File: src/rtl/divider_pkg.sv
// Shared definitions for the sequential divider: FSM state type, its encoding
// and the iteration-counter width helper.
package divider_pkg;

  localparam logic [1:0] ENC_IDLE = 2'd0;
  localparam logic [1:0] ENC_CALC = 2'd1;
  localparam logic [1:0] ENC_FIX  = 2'd2;
  localparam logic [1:0] ENC_DONE = 2'd3;

  typedef enum logic [1:0] {
    ST_IDLE = ENC_IDLE,
    ST_CALC = ENC_CALC,
    ST_FIX  = ENC_FIX,
    ST_DONE = ENC_DONE
  } div_state_e;

  // Bits needed to count n iterations down to one.
  function automatic int count_width(input int n);
    return $clog2(n + 1);
  endfunction

endpackage

File: src/rtl/div_step.sv
// One restoring shift-subtract iteration: shift the next dividend bit into the
// partial remainder and subtract the divisor when it fits.
module div_step #(
  parameter int W = 8
) (
  input  logic [W:0] rem_in,
  input  logic [W:0] div_in,
  input  logic       bit_in,
  output logic [W:0] rem_out,
  output logic       q_bit
);

  logic [W+1:0] shifted;
  logic [W:0]   trial;

  // The difference is only kept when it is smaller than the divisor, so the
  // W+1-bit modular subtraction is exact in that case.
  always_comb begin
    shifted = {rem_in, bit_in};
    q_bit   = (shifted >= {1'b0, div_in});
    trial   = shifted[W:0] - div_in;
    rem_out = q_bit ? trial : shifted[W:0];
  end

endmodule

File: src/rtl/seq_divider.sv
// Multi-cycle signed/unsigned restoring divider with clock enable,
// divide-by-zero detection and truncate-toward-zero sign correction.
module seq_divider
  import divider_pkg::*;
#(
  parameter int C_NUM_BITS = 8
) (
  input  logic                  CK,
  input  logic                  R,
  input  logic                  E,
  input  logic                  START,
  input  logic                  SIGNED,
  input  logic [C_NUM_BITS-1:0] A,
  input  logic [C_NUM_BITS-1:0] B,
  output logic                  BUSY,
  output logic                  DONE,
  output logic [C_NUM_BITS-1:0] Q,
  output logic [C_NUM_BITS-1:0] REM,
  output logic                  DZ
);

  localparam int N  = C_NUM_BITS;
  localparam int CW = count_width(N);
  localparam logic [N-1:0] ONE = N'(1);

  div_state_e     state_q, state_d;
  logic [CW-1:0]  cnt_q, cnt_d;
  logic [N-1:0]   acc_q, acc_d;
  logic [N:0]     prem_q, prem_d;
  logic [N:0]     dvsr_q, dvsr_d;
  logic           sa_q, sa_d;
  logic           sb_q, sb_d;
  logic [N-1:0]   quot_q, quot_d;
  logic [N-1:0]   rem_q, rem_d;
  logic           dz_q, dz_d;

  logic [N:0]     step_rem;
  logic           step_bit;
  logic [N-1:0]   mag_a, mag_b;
  logic           accept;

  // acc_q starts as |A| and fills with quotient bits as the dividend shifts out.
  div_step #(.W(N)) u_step (
    .rem_in  (prem_q),
    .div_in  (dvsr_q),
    .bit_in  (acc_q[N-1]),
    .rem_out (step_rem),
    .q_bit   (step_bit)
  );

  always_comb begin
    state_d = state_q;
    cnt_d   = cnt_q;
    acc_d   = acc_q;
    prem_d  = prem_q;
    dvsr_d  = dvsr_q;
    sa_d    = sa_q;
    sb_d    = sb_q;
    quot_d  = quot_q;
    rem_d   = rem_q;
    dz_d    = dz_q;

    // An N-bit unsigned magnitude represents |most negative| exactly.
    mag_a  = (SIGNED && A[N-1]) ? (~A + ONE) : A;
    mag_b  = (SIGNED && B[N-1]) ? (~B + ONE) : B;
    accept = E && START && (state_q == ST_IDLE || state_q == ST_DONE);

    if (accept) begin
      if (B == '0) begin
        quot_d  = '1;
        rem_d   = A;
        dz_d    = 1'b1;
        state_d = ST_DONE;
      end else begin
        acc_d   = mag_a;
        prem_d  = '0;
        dvsr_d  = {1'b0, mag_b};
        sa_d    = SIGNED & A[N-1];
        sb_d    = SIGNED & B[N-1];
        cnt_d   = CW'(N);
        dz_d    = 1'b0;
        state_d = ST_CALC;
      end
    end else if (E) begin
      unique case (state_q)
        ST_CALC: begin
          prem_d = step_rem;
          acc_d  = {acc_q[N-2:0], step_bit};
          cnt_d  = cnt_q - CW'(1);
          if (cnt_q == CW'(1)) begin
            state_d = ST_FIX;
          end
        end
        ST_FIX: begin
          quot_d  = (sa_q ^ sb_q) ? (~acc_q + ONE) : acc_q;
          rem_d   = sa_q ? (~prem_q[N-1:0] + ONE) : prem_q[N-1:0];
          state_d = ST_DONE;
        end
        ST_DONE: state_d = ST_IDLE;
        default: state_d = ST_IDLE;
      endcase
    end
  end

  always_ff @(posedge CK or posedge R) begin
    if (R) begin
      state_q <= ST_IDLE;
      cnt_q   <= '0;
      acc_q   <= '0;
      prem_q  <= '0;
      dvsr_q  <= '0;
      sa_q    <= 1'b0;
      sb_q    <= 1'b0;
      quot_q  <= '0;
      rem_q   <= '0;
      dz_q    <= 1'b0;
    end else begin
      state_q <= state_d;
      cnt_q   <= cnt_d;
      acc_q   <= acc_d;
      prem_q  <= prem_d;
      dvsr_q  <= dvsr_d;
      sa_q    <= sa_d;
      sb_q    <= sb_d;
      quot_q  <= quot_d;
      rem_q   <= rem_d;
      dz_q    <= dz_d;
    end
  end

  assign BUSY = (state_q == ST_CALC) || (state_q == ST_FIX);
  assign DONE = (state_q == ST_DONE);
  assign Q    = quot_q;
  assign REM  = rem_q;
  assign DZ   = dz_q;

endmodule

File: config.mk
export PLATFORM = ihp-sg13g2
export DESIGN_NAME = seq_divider
export DESIGN_NICKNAME = d
export VERILOG_FILES = /design/src/rtl/divider_pkg.sv /design/src/rtl/div_step.sv /design/src/rtl/seq_divider.sv
export SDC_FILE = /design/constraint.sdc
export NUM_CORES = 1
export LEC_CHECK = 0
export BUFFER_PORTS_ARGS = -buffer_cell sg13g2_buf_2
export CAP_MARGIN = 0
export CORE_ASPECT_RATIO = 1.4
export CORE_MARGIN = 35
export CORE_UTILIZATION = 30
export CTS_CLUSTER_DIAMETER = 150
export DETAILED_ROUTE_END_ITERATION = 8
export HOLD_SLACK_MARGIN = 0.05
export PLACE_DENSITY = 0.51
export SLEW_MARGIN = 20
export SYNTH_ARGS = -nofsm -noshare
export SYNTH_HDL_FRONTEND = slang
export SYNTH_HIERARCHICAL = 1
export SYNTH_SLANG_ARGS = --single-unit
File: constraint.sdc
create_clock -name CK -period 1.45 [get_ports CK]
set_input_delay 0.145 -clock CK [delete_from_list [all_inputs] [get_ports CK]]
set_output_delay 0.145 -clock CK [all_outputs]
set_load 0.05 [all_outputs]
Yosys cells after proc, flatten, opt, wreduce, memory -nomap -nowiden
Index checks and enable logic that the tools add are counted.

Register bits after elaboration: 50. Output and inout bits: 19. Logic and storage cells: 78.

Add/sub/neg operators: 6. Magnitude comparators: 1. Equal/unequal tests: 7. Multiplexer cells: 31. Bitwise operators: 8. Reduce and logical (&&, ||, !) cells: 15.

Operators by type and width (count): $mux W8 (16); $mux W9 (5); $add A8 B1 Y8 const B (4); $not A8 Y8 (4); $mux W4 (4); $ge A10 B8 Y1 (1); $sub A9 B8 Y9 (1); $logic_not A8 Y1 (1); $mux W2 (4); $reduce_and A3 Y1 (2); $reduce_bool A2 Y1 (3); $eq A2 B2 Y1 const B (2); $eq A4 B1 Y1 const B (1); $logic_and A1 B1 Y1 (4); $pmux W2 S2 (1); $reduce_and A2 Y1 (2); $sub A4 B1 Y4 const B (1); $ne A3 B3 Y1 const B (1); $and A1 B1 Y1 (2); $eq A2 B1 Y1 const B (1); $logic_not A2 Y1 (1); $logic_or A1 B1 Y1 (2); $ne A2 B1 Y1 const B (1); $ne A2 B2 Y1 const B (1); other kinds (3) (3).

Logic depth before layout (Yosys ltp)
Depth in word-level cells: 6. Depth in mapped cells: 9. Depth with buffers taken out: 9.

Modules after synthesis
Netlist, hierarchy kept.

By module, submodules not included: seq_divider (times used 1, cells each 292, area each 4861.9 µm², sequential area each 2449.4 µm²); div_step (times used 1, cells each 80, area each 831.0 µm², sequential area each 0.0 µm²).

Least setup slack after synthesis
OpenSTA, ideal clock, no wires.

Kind: register to register. Start: reg prem_q[0]. End: reg prem_q[6]. Setup time: 0.116 ns. Data arrival time: 1.341 ns. Path slack: -0.007 ns. Stages on the path, launching flop included: 10. Path buffers: 0. Period minus slack after synthesis: 1.457 ns. Path through: dfrbpq_1 -> nor2b_1 -> o21ai_1 -> a22oi_1 -> o21ai_1 -> a21oi_2 -> nor4_2 -> xor2_1 -> a22oi_1 -> inv_1.

Word-level cells in the longest chain between the ends: 5. Elaborated cells between the ends (all ways): 6.

RTL lines: from (decl) (line seq_divider.sv:29) `logic [N:0] prem_q, prem_d;`; from (signal assigned) (line seq_divider.sv:121) `prem_q <= prem_d;`; $sub A9 B8 Y9 / $ge A10 B8 Y1 (equally long branches) (line div_step.sv:21, div_step.sv:20); $mux W9 (*) (line div_step.sv:22) `rem_out = q_bit ? trial : shifted[W:0];`; net step_rem[6] (line seq_divider.sv:37) `logic [N:0] step_rem;`; $mux W9 (*) (line seq_divider.sv:85) `unique case (state_q)`; $mux W9 (*) (line seq_divider.sv:84) `end else if (E) begin`; $mux W9 (*) (line seq_divider.sv:68) `if (accept) begin`.

Mark *: on every way through the listed nets, which the timed path passes. The rest lies on a longest branch. The select of a mux whose other input is x is not followed. A chain may end at the register's enable or synchronous reset.

Worst setup path after layout
Start: reg dvsr_q[1]. End: reg prem_q[3].

Word-level cells in the longest chain between the ends: 5. Elaborated cells between the ends (all ways): 6.

RTL lines: from (decl) (line seq_divider.sv:30) `logic [N:0] dvsr_q, dvsr_d;`; from (signal assigned) (line seq_divider.sv:122) `dvsr_q <= dvsr_d;`; $sub A9 B8 Y9 / $ge A10 B8 Y1 (equally long branches) (line div_step.sv:21, div_step.sv:20); $mux W9 (*) (line div_step.sv:22); net step_rem[3] (line seq_divider.sv:37); $mux W9 (*) (line seq_divider.sv:85); $mux W9 (*) (line seq_divider.sv:84); $mux W9 (*) (line seq_divider.sv:68).

Marks and branches as above.

==> run summary <==
Sequential area share after synthesis: 43.0%
Commonest non-fill, non-tap cell in the layout: buf_2
Final wirelength: 11.6 mm
Reg2reg setup slack: 80 ps
CP Launch Type: register
Outcome: completed
CTS sink cnt: 50
Max-Cap Viols: 0
Final Power: 6.76 mW
Critical R2R Launch: dvsr_q[1]$_DFFE_PP0P_
Leak Pwr: 765 nW
Metal2 Use GR: 9.14%
WP data required: 1510 ps
Worst Setup SP: dvsr_q[1]$_DFFE_PP0P_
Vias in the first global route: 2761
# fillers: 1222
Initial antenna violation count: 0
Largest family of logic cells by synthesized area: simple AND/OR/NAND/NOR gates
Routability cong.: 0.506
Compound-Gate Fraction of Synth Area: 14.6%
Worst r2r path cells: 10
Syn Area/Cell: 15.3 sq um
Initial DRC count: 118
Via/cell ratio: 5.89
Post-detail-place hpwl: 9.58 mm
CP Capture Type: register
Nets: 481
Share of cells above drive strength 1: 17.4%
Setup CP Type: register to register
Antenna-violating nets left: 0
Yosys top cell area share: 43.0%
Clk slew on worst S/H paths: 30 ps
Clock Skew: 3.74 ps
Post-Place Setup Slack: -21.2 ps
CTS hold repair buffers: 0
Die area: 43400 sq um
XOR/XNOR Fraction of Synth Area: 11.2%
RSZ-0062 raised after global routing: yes
Layout Area Growth over Synthesis: 16.1%
Yosys warns: 4
Measured slew at the worst slew-check pin: 295 ps
Mux cell area share after synthesis: 5.32%
Maximum clock insertion buffer count: 2
Via Count: 2737
Clk Tree Root Cell: buf_8
Std-Cell Rows: 42
Synth Instances: 372
Crit Path Max Fanout: 8
Hold path cells: 3
Worst skew pair latency: 180 ps
Final setup viols: 0
DRC viols: 0
Drt pass-1 iters: 4
Leading area contributor after synthesis: dfrbpq_1
Max_slew headroom: 88.2%
Post-route cell area: 6610 sq um
Gr busiest metal: Metal2
GRT overflow: 0
Tot GR Track Use: 3.64%
Syn Std Cell Area: 5690 sq um
Fmax: 728 MHz
Max-fanout violation count: 0
Most frequent cells in the layout: buf_2 (50), dfrbpq_1 (48), nand2_1 (40), o21ai_1 (40), inv_1 (37)
GR Util Metal4: 0%
IO Count: 40
Worst Path Arrival: 1440 ps
VDD IR max: 7.75 mV
Reg-to-Reg End: prem_q[3]$_DFFE_PP0P_
Worst setup margin: 77.0 ps
CTS tree: built
Drt wl/cell: 25.0 um
Diode count: 0
Final Slew Violations: 0
Largest net degree at the start of global routing: 10
Final Cycle Share: 94.7%
HP Class: input port to register
Initial core utilization: 30.9%
Number of clock buffers inserted by TritonCTS: 9
Power Density: 1020 nW/um^2
Hold Fails Final Rpt: 0
Post-synthesis register bit count: 50
Taps Inserted: 0
Die X: 186 um
Metal2 WL: 6.30 mm
Main synth FF type: dfrbpq_1
# port buffers: 39
GR Util Metal3: 5.74%
Metal4 WL: 198 um
DP Area: 6310 sq um
Post-synth cell types: 31
Routed wl Metal3: 5.14 mm
First-pass GRT wire length: 18.0 mm
CTS H-tree lvls: 3
CORE AREA: 18400 sq um
Synth top area cells: dfrbpq_1 (43%), o21ai_1 (6.4%), xnor2_1 (5.9%)
Die height: 233 um
Final min period: 1370 ps
Crit path to: prem_q[3]$_DFFE_PP0P_
Simple-gate share of the synthesized area: 20.4%
## flip-flops by register name, summed over array words and instances, names as in the netlist
name and flops:
REM 8, acc_q 8, sb_q 1, prem_q 9
DZ 1, state_q 2, dvsr_q 8, Q 8
sa_q 1, cnt_q 4
## cell usage after synthesis, types with 11 or more instances
cell / number
dfrbpq_1: 50
nand2_1: 40
o21ai_1: 40
inv_1: 31
xnor2_1: 23
nor2_1: 21
xor2_1: 21
a21oi_1: 20
a22oi_1: 20
nor3_1: 15
nand2b_1: 14
nor2b_1: 11
## report_power, final
group	internal, mW	switching, mW
logic	1.29	1.67
clock network	0.477	0.366
registers	2.65	0.298
## worst min-delay path by stage
stage,start,slack (ps),end
6_report,E,190,state_q[1]$_DFFE_PP0P_
5_1_grt,E,190,state_q[1]$_DFFE_PP0P_
4_1_cts,E,180,state_q[1]$_DFFE_PP0P_
3_5_place_dp,DZ$_DFFE_PP0P_,280,DZ$_DFFE_PP0P_
3_3_place_gp,DZ$_DFFE_PP0P_,280,DZ$_DFFE_PP0P_
2_1_floorplan,E,250,state_q[1]$_DFFE_PP0P_
## through the flow
step / utilization [%] / hold WS (ps) / setup TNS [ps] / instances
after floorplan: - / 249 / 0 / 374
after global placement: 34.2 / 275 / -33.6 / 448
after detailed placement: 34.2 / 277 / -89.9 / 448
after CTS: 35.6 / 176 / 0 / 464
after global routing: 35.8 / 191 / -48.6 / 465
final: 35.8 / 188 / 0 / 465
## per-layer routing
metal   part of all wire [%]  vias to the layer above
Metal1                     -                     1477
Metal2                    54                     1216
Metal3                    44                       44
Metal4                   1.7                        0
Metal5                     0                        -
## area by class of cell
| type | count | area [sq um] | share of cell area, % |
|---|---|---|---|
| inverters | 31 | 169 | 2.55 |
| clock buffers | 10 | 220 | 3.32 |
| tie cells | 3 | 21.8 | 0.329 |
| flip-flops and latches | 50 | 2450 | 37.1 |
| repair buffers | 87 | 746 | 11.3 |
| clock inverters | 6 | 32.7 | 0.494 |
| multi-input cells | 278 | 2970 | 44.9 |
## kinds of logic after synthesis
group | after synthesis
XOR/XNOR | 44
AND/OR/NAND/NOR | 133
AO/OA/AOI/OAI | 85
buffers and inverters | 43
flip-flops | 50
other | 1
multiplexers | 16
## worst max-delay path, cell delays in order, from the launching register on
cell	delay, ps
dfrbpq_2	190
nor2b_1	70
o21ai_1	100
a22oi_1	130
o21ai_1	150
a21oi_2	100
buf_4	110
nor3_1	120
xor2_1	140
a22oi_1	90
inv_1	40
## what timing repair did
item,4_1_cts,5_1_grt
setup buffers,0,1
endpoints found under the hold margin,0,0
resized for setup,0,8
endpoints found under the setup margin,0,9
Power figures use the tool's default switching activity.
